[config.mk]
export PLATFORM = asap7
export DESIGN_NAME = shftreg_seq
export DESIGN_NICKNAME = d
export VERILOG_FILES = /design/src/rtl/shftreg_pkg.sv /design/src/rtl/shftreg_seq.sv
export SDC_FILE = /design/constraint.sdc
export NUM_CORES = 1
export LEC_CHECK = 0
export BUFFER_PORTS_ARGS = -buffer_cell BUFx4_ASAP7_75t_R
export CORE_MARGIN = 1.5
export CORE_UTILIZATION = 45
export CORNER = WC
export DETAILED_ROUTE_END_ITERATION = 8
export PLACE_DENSITY = 0.71
export SLEW_MARGIN = 25
export SYNTH_ARGS = -nofsm -noshare
export SYNTH_HDL_FRONTEND = slang
export SYNTH_SLANG_ARGS = --single-unit
[constraint.sdc]
# times in ps, capacitances in fF
create_clock -name CLK -period 340 [get_ports CLK]
set_input_delay 51 -clock CLK [delete_from_list [all_inputs] [get_ports CLK]]
set_output_delay 51 -clock CLK [all_outputs]
set_load 2 [all_outputs]
[src/rtl/shftreg_pkg.sv]
// Shared encodings for the shift-register command sequencer.
// Op codes match the cmd_op field; states cover the sequencer FSM.
package shftreg_pkg;

    localparam int W = 4;

    typedef enum logic [1:0] {
        OP_LOAD = 2'b00,
        OP_SHR  = 2'b01,
        OP_SHL  = 2'b10,
        OP_CLR  = 2'b11
    } op_t;

    typedef enum logic [2:0] {
        RST_HOLD = 3'd0,
        IDLE     = 3'd1,
        LOAD     = 3'd2,
        SHIFT    = 3'd3,
        CLR      = 3'd4,
        RESP     = 3'd5
    } state_t;

endpackage

[src/rtl/shftreg_seq.sv]
// Command sequencer driving a falling-edge 4-bit shift register.
// Idle cycles reload the register from its own output to hold it.
module shftreg_seq #(
    parameter int W     = 4,
    parameter int CNT_W = 2
) (
    input  logic             CLK,
    input  logic             RST,
    input  logic             cmd_valid,
    output logic             cmd_ready,
    input  logic [1:0]       cmd_op,
    input  logic [W-1:0]     cmd_data,
    input  logic [CNT_W-1:0] cmd_count,
    output logic             rsp_valid,
    input  logic             rsp_ready,
    output logic [W-1:0]     rsp_data,
    input  logic [W-1:0]     D,
    output logic             LD,
    output logic             RL,
    output logic             InS,
    output logic [W-1:0]     InP,
    output logic             Clear
);
    import shftreg_pkg::*;

    state_t           r_state;
    logic [W-1:0]     r_sdata;
    logic [CNT_W-1:0] r_cnt;

    always_ff @(posedge CLK) begin
        if (RST) begin
            r_state   <= RST_HOLD;
            r_sdata   <= '0;
            r_cnt     <= '0;
            Clear     <= 1'b0;
            LD        <= 1'b1;
            RL        <= 1'b0;
            InS       <= 1'b0;
            InP       <= '0;
            cmd_ready <= 1'b0;
            rsp_valid <= 1'b0;
            rsp_data  <= '0;
        end else begin
            // Hold outputs: reload current contents unless a state overrides.
            LD    <= 1'b1;
            Clear <= 1'b1;
            RL    <= 1'b0;
            InS   <= 1'b0;
            InP   <= D;
            unique case (r_state)
                RST_HOLD: begin
                    cmd_ready <= 1'b1;
                    r_state   <= IDLE;
                end
                IDLE: begin
                    if (cmd_valid && cmd_ready) begin
                        cmd_ready <= 1'b0;
                        r_sdata   <= cmd_data >> 1;
                        r_cnt     <= cmd_count;
                        unique case (cmd_op)
                            OP_LOAD: begin
                                InP     <= cmd_data;
                                r_state <= LOAD;
                            end
                            OP_SHR, OP_SHL: begin
                                LD      <= 1'b0;
                                RL      <= (cmd_op == OP_SHL);
                                InS     <= cmd_data[0];
                                r_state <= SHIFT;
                            end
                            OP_CLR: begin
                                Clear   <= 1'b0;
                                r_state <= CLR;
                            end
                        endcase
                    end
                end
                LOAD, CLR: begin
                    rsp_data  <= D;
                    rsp_valid <= 1'b1;
                    r_state   <= RESP;
                end
                SHIFT: begin
                    if (r_cnt == '0) begin
                        rsp_data  <= D;
                        rsp_valid <= 1'b1;
                        r_state   <= RESP;
                    end else begin
                        LD      <= 1'b0;
                        RL      <= RL;
                        InS     <= r_sdata[0];
                        r_sdata <= r_sdata >> 1;
                        r_cnt   <= r_cnt - 1'b1;
                    end
                end
                RESP: begin
                    if (rsp_ready) begin
                        rsp_valid <= 1'b0;
                        cmd_ready <= 1'b1;
                        r_state   <= IDLE;
                    end
                end
                default: begin
                    rsp_valid <= 1'b0;
                    cmd_ready <= 1'b1;
                    r_state   <= IDLE;
                end
            endcase
        end
    end

endmodule

==> results of run 1 <==
[flip-flops by register name (all words and copies together), names as in the netlist, 2 cells and up]
name and flops:
InP 4, r_state 3, rsp_data 4, r_cnt 2
r_sdata 3
[cells in the mapped netlist (all sizes together)]
| cell type | count | share of area, % |
|---|---|---|
| OR2 | 4 | 2.1 |
| OA33 | 2 | 1.7 |
| OA21 | 4 | 2.4 |
| AOI211 | 4 | 4.2 |
| BUF | 10 | 5.9 |
| OA211 | 10 | 7.0 |
| AND5 | 1 | 0.70 |
| NOR2 | 6 | 3.1 |
| AO21 | 7 | 3.7 |
| AND4 | 1 | 0.61 |
| OAI21 | 1 | 0.70 |
| AND2 | 4 | 2.1 |
| OR3 | 10 | 5.2 |
| AND3 | 11 | 5.7 |
| OR5 | 2 | 1.4 |
| OA22 | 1 | 0.87 |
| AO22 | 1 | 0.78 |
| XNOR2 | 1 | 0.96 |
| DFFHQN | 22 | 38 |
| AO32 | 1 | 0.70 |
| AOI21 | 2 | 1.4 |
| INV | 28 | 7.8 |
| NAND2 | 5 | 2.6 |
[logic make-up (layout without fill, tap and decap cells)]
group	after synthesis	count (layout)	share of synthesized area (%)
AO/OA/AOI/OAI	33	33	23.4
XOR/XNOR	1	1	0.957
buffers and inverters	38	82	13.8
flip-flops	22	22	38.3
AND/OR/NAND/NOR	44	44	23.6
[worst max path at each step]
stage / depth (start not counted) / slack (ps) / end
after floorplan: 6 / -39 / InS
after global placement: 5 / -12 / InP[3]
after detailed placement: 5 / -20 / InP[1]
after CTS: 6 / -12 / r_state[2]
after global routing: 6 / -16 / r_state[2]
final: 6 / -15 / r_state[2]
[layout make-up]
cell class / instances / area, um^2
Inverter: 28 / 1.33
Timing Repair Buffer: 51 / 4.87
Fill cell: 195 / 13.4
Tap cell: 44 / 1.28
Sequential cell: 22 / 6.42
Multi-Input combinational cell: 78 / 8.40
Clock buffer: 3 / 0.219
[what timing repair did]
item / in CTS / in global routing
pin swaps: 10 / 2
setup endpoints to repair: 10 / 18
resized for setup: 8 / 2
endpoints found under the hold margin: 0 / 0
setup buffers: 6 / 0
[worst max-delay path, delay by kind of cell (launching register included)]
| family | cells | cell delay (ps) |
|---|---|---|
| DFF | 1 | 110 |
| and+or+nand+nor | 1 | 41 |
| buffers and inverters | 2 | 75 |
| AOI/OAI and AO/OA | 3 | 133 |
[per-layer routing]
| layer | GRT usage [%] | wire, um | share of wire [%] |
|---|---|---|---|
| M7 | 0 | 0 | 0 |
| M5 | 1.96 | 10 | 2.9 |
| M2 | 11.3 | 130 | 38 |
| M4 | 2.19 | 36 | 10 |
| M6 | 0 | 0 | 0 |
| M3 | 11.3 | 167 | 48 |
[power by group through the flow]
stage	Sequential, mW	Combinational, mW	Clock [mW]
after detailed placement	0.0730	0.0445	0
after global placement	0.0729	0.0443	0
after CTS	0.0704	0.0496	0.0248
after global routing	0.0708	0.0520	0.0258
final	0.0704	0.0497	0.0243
after floorplan	0.0728	0.0323	0
==> parameters.txt, run 1 <==
Parameter                              Value

Setup path
  Classification of the worst setup path    flip-flop to flip-flop
  Delay of the slowest cell on the worst path    between 100 and 150 ps
  Critical path endpoint category    flip-flop
  Worst r2r src    r_state[2]
  Reg-to-Reg End    r_state[2]
  Critical-path maximum fanout    4
  Critical path launch point    r_state[2]
  Required arrival time at the worst endpoint    415 ps
  Length in cells of the worst reg-to-reg path    6
  Launching element type of the critical path    flip-flop
  Sequence of cells on the critical path    BUFx3 -> BUFx6f -> OR3x1 -> AO21x2 -> AO21x1 -> OA211x2
  Endpoint arrival time on the critical path    430 ps
  Slowest cell on the critical path    DFFHQNx1_ASAP7_75t_R
  Reg2Reg Setup Slack    -15 ps

Power
  Net switching power    41.4 uW
  Overall Power    between 100 and 150 uW
  Share of power burned in combinational logic    about a third
  Cell Pwr Density    ~6400 nW/um^2
  Seq pwr share    48.7%
  Cell-internal power    103 uW
  Switching power share of the total    between 20 and 30%
  Clock network fraction of design power    16.8%
  Static Leak    between 300 and 400 nW
  Largest voltage drop on the vdd net    2690 uV

STA
  Total count of max-transition violations in the final report    0
  Timing-limited maximum frequency    2820 MHz
  Hold Worst Slack    24.9 ps
  Post-Route Setup TNS    -87.4 ps
  RSZ-0062 raised after global routing    yes
  Hold Violations, Final    0
  Max-slew headroom    57.5%
  Final setup fails    12
  Clock Skews    roughly 6.4 ps
  Actual transition at the worst max-transition pin    roughly 140 ps
  Post-route worst setup slack    -14.7 ps
  Final clock period utilization by the worst path    104%
  Minimum period implied by the final worst setup slack    355 ps

Routing
  Total wire length after detailed routing    345 um
  # DRC    0
  Initial detailed-routing violation count    12
  Length of the first detailed-routing pass in iterations    3
  Post-DRT Antenna Nets    0
  Number of vias per cell    5.84
  Average wire per standard cell    1.53 um
  Via count    about 1300

Placed design
  Routability congestion estimate    ~0.5
  Worst slack after detailed placement    -19.6 ps
  Post-placement cell count    217
  Placed wire-length estimate    274 um
  I/O Buffers    29
  Total cell area at the placement stage    21.2 um^2

CTS
  Latest clock arrival within the worst-skew pair    70 ps
  Cts-stage hold buffer count    0
  Root buffer cell    BUFx2_ASAP7_75t_R
  Clock Sinks    22
  CTS tree    built
  H-tree levels    1
  Reg clk slew, reported paths    56 ps
  Total CTS buffers    3
  Maximum count of clock buffers along a single path    2

Floorplanning
  Effective utilization at floorplan    46.6%
  Number of ports placed on the die boundary    30
  Area of the core    35.9 um^2
  Die X-Extent    ~9.1 um
  Y dimension of the die    9.10 um
  Die footprint    82.8 um^2
  Number of rows in the core area    22

GRT
  Total routing usage reported by global routing    about 5.5%
  First-pass GRT wire length    between 500 and 600 um
  Vias in the first global route    1302
  Global route overflow    0
  Pin count of the biggest net entering global routing    16

Yosys
  Sequential element share of the synthesized area    roughly two fifths
  Yosys warning total    1
  Number of nets produced by synthesis    between 150 and 200
  Distinct cell type count after synthesis    27
  Number of register bits inferred by synthesis    22
  Post-synthesis cell count    around 140
  Per-instance average area after synthesis    0.121 um^2
  Synth Cell Area    16.8 um^2

Job
  Max-cap violation count    0

Cells and area
  # diodes    0
  Synthesis-to-layout area growth    34.4%
  Fraction of final layout cells with drive strength greater than 1    approximately half
  Finished Core Util    about 63%
  Final cell count without fillers    226
  Commonest cells after routing, fill and taps aside    BUFx4_ASAP7_75t_R (29), INVx1_ASAP7_75t_R (24), DFFHQNx1_ASAP7_75t_R (22)
  Most common cell after layout, fill and taps aside    BUFx4_ASAP7_75t_R
  Final design area excluding fillers    22.5 um^2
  Final net count    200

Min path
  Kind of path behind the tightest hold check    input pin to flip-flop
  Min-Delay Path Depth    3
  WHS Endpoint    RL
  Worst min-delay path startpoint    cmd_op[0]

Run status
  Outcome    finished, violations left
  Violations in the final reports    setup timing
(Power assumes the default switching activity.)
==> inputs of run 2 (changes only) <==
Settings changed: CELL_PAD_IN_SITES_DETAIL_PLACEMENT from default to 1, CELL_PAD_IN_SITES_GLOBAL_PLACEMENT from default to 2, CORE_UTILIZATION 45 to 30, PLACE_DENSITY 0.71 to 0.75.
==> run 2 against run 1 <==
- the flow still finishes with violations (setup timing)
- largest power group unchanged
- worst setup slack got worse by 1.5 ps
- final cell count rose by 4.4%
- flip-flop and latch count did not move
- critical endpoint is now rsp_data[2]
- largest cell class unchanged
- clock-buffer cell count did not move
- first-iteration DRC count rose by 130%
- routed wire length rose by 15%
- clock skew rose by 0.37 ps
- highest routed layer unchanged
==> parameters.txt, run 2 (synthesized netlist as in run 1, its figures left out) <==
Parameter                              Value

Setup path
  Delay of the slowest cell on the worst path    about 110 ps
  Endpoint arrival time on the critical path    431 ps
  Slowest cell on the critical path    DFFHQNx1_ASAP7_75t_R
  Classification of the worst setup path    flip-flop to flip-flop
  Sequence of cells on the critical path    BUFx3 -> BUFx6f -> OA211x2 -> OR3x1 -> OA211x2
  Critical-path maximum fanout    5
  Launching element type of the critical path    flip-flop
  Gate family responsible for the most delay along the worst path    compound AO/OA/AOI/OAI gates
  Worst Path Buf+Inv    2
  Critical path endpoint category    flip-flop
  Required arrival time at the worst endpoint    approximately 420 ps
  Most frequent cell on the critical path    OA211x2_ASAP7_75t_R

Routing
  Number of vias per cell    5.56
  Total wire length after detailed routing    396 um
  M4 routed WL    ~31 um
  Initial detailed-routing violation count    28
  Post-DRT Antenna Nets    0
  # DRC    0
  Average wire per standard cell    approximately 1.7 um
  Via count    1311
  Wire length on M3    roughly 190 um
  Topmost layer with routed signal wires    M5
  Length of the first detailed-routing pass in iterations    2
  Routed M2 length    164 um

GRT
  Pin count of the biggest net entering global routing    16
  Total routing usage reported by global routing    ~4.6%
  Vias in the first global route    1359
  First-pass GRT wire length    roughly 650 um
  Global route overflow    0

Power
  Net switching power    42.3 uW
  Static Leak    ~310 nW
  Cell Pwr Density    6380 nW/um^2
  Clock network fraction of design power    around 17%
  Share of power burned in combinational logic    a little over a third
  Overall Power    146 uW
  Switching power share of the total    28.9%
  Largest voltage drop on the vdd net    approximately 1400 uV
  Seq pwr share    approximately 48%
  Cell-internal power    104 uW

STA
  Hold Violations, Final    0
  Max-slew headroom    a little under three fifths
  Clock Skews    slightly below 7 ps
  Hold Worst Slack    25.5 ps
  Final setup fails    12
  Final clock period utilization by the worst path    105%
  Timing-limited maximum frequency    between 2000 and 3000 MHz
  RSZ-0062 raised after global routing    yes
  Minimum period implied by the final worst setup slack    356 ps
  Actual transition at the worst max-transition pin    142 ps
  Post-Route Setup TNS    -114 ps
  Total count of max-transition violations in the final report    0
  Post-route worst setup slack    -16.2 ps

Cells and area
  Final cell count without fillers    236
  Number of fill cells in the layout    368
  Most common cell after layout, fill and taps aside    BUFx4_ASAP7_75t_R
  Commonest cells after routing, fill and taps aside    BUFx4_ASAP7_75t_R (29), INVx1_ASAP7_75t_R (24), DFFHQNx1_ASAP7_75t_R (22)
  Final design area excluding fillers    around 23 um^2
  Final net count    200
  Largest registers ranked by flip-flop count    InP: 4 flops, rsp_data: 4 flops
  Finished Core Util    42.1%
  # diodes    0
  Fraction of final layout cells with drive strength greater than 1    48.9%
  Synthesis-to-layout area growth    36.6%

CTS
  Reg clk slew, reported paths    between 50 and 60 ps
  Root buffer cell    BUFx2_ASAP7_75t_R
  Maximum count of clock buffers along a single path    2
  CTS tree    built
  H-tree levels    1
  Total CTS buffers    3
  Clock Sinks    22
  Latest clock arrival within the worst-skew pair    69 ps

Floorplanning
  Effective utilization at floorplan    30.8%
  Die X-Extent    10.5 um
  Area of the core    around 54 um^2
  Die footprint    110 um^2
  Y dimension of the die    about 10 um
  Number of rows in the core area    27
  Number of ports placed on the die boundary    30

Placed design
  Total cell area at the placement stage    21.7 um^2
  I/O Buffers    29
  Post-placement cell count    between 200 and 250
  Worst slack after detailed placement    -21.1 ps
  Routability congestion estimate    0.487
  Placed wire-length estimate    319 um

Job
  Max-cap violation count    0

Run status
  Violations in the final reports    setup timing
  Outcome    finished, violations left

Min path
  Kind of path behind the tightest hold check    input pin to flip-flop
[run 2: layout make-up]
cell class	count	area (um^2)	share of cell area (%)
inverter	28	1.33	5.80
timing repair buffer	51	4.90	21.4
sequential	22	6.42	28.0
multi-input combinational	78	8.46	36.9
clock buffer	3	0.219	0.955
tap	54	1.57	6.88
[run 2: routing by layer]
metal	GRT usage (%)	vias up
M1	-	553
M2	9.68	693
M3	9.14	52
M4	1.83	13
M5	1.47	0
M6	0	0
M7	0	-
[run 2: timing repair]
action | CTS | global route
pin swaps | 11 | 15
setup buffers | 4 | 1
gates resized for setup | 10 | 2
hold buffers | 0 | 0
setup endpoints to repair | 12 | 17
[run 2: worst min-delay path, cell delays in order]
cell	delay (ps)
BUFx4_ASAP7_75t_R	31
OA33x2_ASAP7_75t_R	29
NOR2x1_ASAP7_75t_R	11
[run 2: final timing paths]
check	from	endpoint	slack, ps	cells past startpoint
min reg2reg	r_sdata[0]	r_sdata[0]	88	1
max	r_state[2]	rsp_data[2]	-16	5
max reg2reg	r_state[2]	rsp_data[2]	-16	5
min	cmd_op[0]	RL	26	3
[run 2: power groups by stage]
stage / clock (mW) / combinational, mW / sequential (mW)
6_report: 0.0243 / 0.0513 / 0.0704
3_5_place_dp: 0 / 0.0458 / 0.0731
2_1_floorplan: 0 / 0.0323 / 0.0728
5_1_grt: 0.0268 / 0.0538 / 0.0709
3_3_place_gp: 0 / 0.0453 / 0.0730
4_1_cts: 0.0253 / 0.0503 / 0.0705
==> inputs of run 3 (changes only) <==
Settings changed: CORE_MARGIN 1.5 to default, TNS_END_PERCENT from default to 5.
==> run 3 against run 2 <==
- the flow still finishes with violations (setup timing)
- flip-flop and latch count is the same
- global-route usage rose by 0.90 points
- register-to-register slack about the same
- critical path type unchanged
==> parameters.txt, run 3 (synthesized netlist as in run 1, its figures left out) <==
Parameter                              Value

CTS
  H-tree levels    1
  Latest clock arrival within the worst-skew pair    71 ps
  Reg clk slew, reported paths    60 ps
  Cts-stage hold buffer count    0
  Total CTS buffers    3
  CTS tree    built
  Clock Sinks    22
  Maximum count of clock buffers along a single path    2
  Root buffer cell    BUFx2_ASAP7_75t_R

Setup path
  Required arrival time at the worst endpoint    just over 400 ps
  Length in cells of the worst reg-to-reg path    5
  Worst Path Buf+Inv    1
  Classification of the worst setup path    flip-flop to flip-flop
  Critical path endpoint category    flip-flop
  Reg2Reg Setup Slack    -15 ps
  Sequence of cells on the critical path    OR5x1 -> BUFx3 -> OA21x2 -> AO22x1 -> AND2x2
  Delay of the slowest cell on the worst path    approximately 120 ps
  Reg-to-Reg End    r_sdata[2]
  Gate family responsible for the most delay along the worst path    simple AND/OR/NAND/NOR gates
  Slowest cell on the critical path    DFFHQNx1_ASAP7_75t_R
  Worst r2r src    r_state[0]
  Critical-path maximum fanout    5
  Endpoint arrival time on the critical path    428 ps
  Launching element type of the critical path    flip-flop

GRT
  Vias in the first global route    1346
  Global route overflow    0
  Pin count of the biggest net entering global routing    16
  First-pass GRT wire length    ~600 um
  Total routing usage reported by global routing    5.46%

Routing
  Initial detailed-routing violation count    14
  Length of the first detailed-routing pass in iterations    2
  Post-DRT Antenna Nets    0
  Total wire length after detailed routing    384 um
  Number of vias per cell    about 5.6
  # DRC    0
  Average wire per standard cell    1.61 um
  Via count    around 1300

STA
  Actual transition at the worst max-transition pin    138 ps
  Final setup fails    10
  Total count of max-transition violations in the final report    0
  Minimum period implied by the final worst setup slack    355 ps
  Timing-limited maximum frequency    2820 MHz
  Clock Skews    6.26 ps
  Hold Worst Slack    ~21 ps
  Final clock period utilization by the worst path    104%
  Post-route worst setup slack    -15.0 ps
  Max-slew headroom    56.8%
  RSZ-0062 raised after global routing    yes
  Hold Violations, Final    0

Power
  Static Leak    314 nW
  Cell Pwr Density    6500 nW/um^2
  Overall Power    151 uW
  Largest voltage drop on the vdd net    1430 uV

Floorplanning
  Die X-Extent    ~9.5 um
  Number of ports placed on the die boundary    30
  Y dimension of the die    approximately 9.5 um
  Number of rows in the core area    27
  Effective utilization at floorplan    31.1%
  Area of the core    between 50 and 60 um^2
  Die footprint    89.7 um^2

Min path
  Min-Delay Path Depth    3
  WHS Endpoint    RL
  Worst min-delay path startpoint    cmd_op[0]
  Kind of path behind the tightest hold check    input pin to flip-flop

Cells and area
  Number of fill cells in the layout    360
  Fraction of final layout cells with drive strength greater than 1    ~51%
  Final design area excluding fillers    23.2 um^2
  Synthesis-to-layout area growth    38.5%
  Most common cell after layout, fill and taps aside    BUFx4_ASAP7_75t_R
  Commonest cells after routing, fill and taps aside    BUFx4_ASAP7_75t_R (29), INVx1_ASAP7_75t_R (24), DFFHQNx1_ASAP7_75t_R (22)
  Final cell count without fillers    238
  Largest registers ranked by flip-flop count    InP: 4 flops, rsp_data: 4 flops
  Register area    between 6 and 7 um^2
  Multi-input gate area in the final layout    8.65 um^2
  # diodes    0
  Final net count    ~200

Placed design
  Routability congestion estimate    0.501
  Post-placement cell count    232
  Total cell area at the placement stage    21.9 um^2
  I/O Buffers    29
  Placed wire-length estimate    approximately 310 um

Run status
  Violations in the final reports    setup timing
  Outcome    finished, violations left

Job
  Max-cap violation count    0
[run 3: worst max path at each step]
| stage | slack, ps | depth (start not counted) | from | endpoint |
|---|---|---|---|---|
| 2_1_floorplan | -39 | 6 | r_state[1] | InS |
| 3_3_place_gp | -14 | 5 | r_state[2] | InP[3] |
| 3_5_place_dp | -23 | 5 | r_state[2] | InP[1] |
| 4_1_cts | -17 | 6 | r_state[0] | r_sdata[0] |
| 5_1_grt | -25 | 6 | r_state[0] | r_sdata[0] |
| 6_report | -15 | 5 | r_state[0] | r_sdata[2] |
[run 3: worst register-to-register path, stage by stage, from the launching register on]
cell                  delay, ps
DFFHQNx1_ASAP7_75t_R        115
OR5x1_ASAP7_75t_R            99
BUFx3_ASAP7_75t_R            41
OA21x2_ASAP7_75t_R           32
AO22x1_ASAP7_75t_R           41
AND2x2_ASAP7_75t_R           30
[run 3: metrics by stage]
stage / worst slack (ps) / setup TNS [ps] / util, %
3_5_place_dp: -22.8 / -169 / 40.6
3_3_place_gp: -14.2 / -110 / 40.6
2_1_floorplan: -39.0 / -167 / -
4_1_cts: -16.9 / -137 / 42.2
5_1_grt: -24.7 / -178 / 43.0
6_report: -15.0 / -84.7 / 43.0
[run 3: what timing repair did]
item | in CTS | in global routing
setup buffers | 2 | 0
resized for setup | 11 | 5
pin swaps | 7 | 8
gates cloned | 0 | 0
endpoints found under the setup margin | 18 | 14
[run 3: report_power, final]
group | leakage (nW) | switching, mW | internal [mW] | total (mW)
Combinational | 249 | 0.0223 | 0.0277 | 0.0502
Sequential | 60.5 | 0.00294 | 0.0676 | 0.0706
Clock | 4.71 | 0.0186 | 0.0113 | 0.0299
[run 3: final cells by class]
| cell class | instances | share of cell area (%) |
|---|---|---|
| sequential | 22 | 27.7 |
| multi-input combinational | 78 | 37.3 |
| timing repair buffer | 52 | 21.1 |
| inverter | 28 | 5.72 |
| clock buffer | 4 | 1.45 |
| tap | 54 | 6.79 |
[run 3: metal layers]
layer	vias to the layer above	wire length (um)	global-route usage, %
M7	-	0	0
M6	0	0	0
M5	0	13	2.08
M4	13	21	1.94
M3	50	182	11.0
M2	707	166	11.5
M1	556	-	-
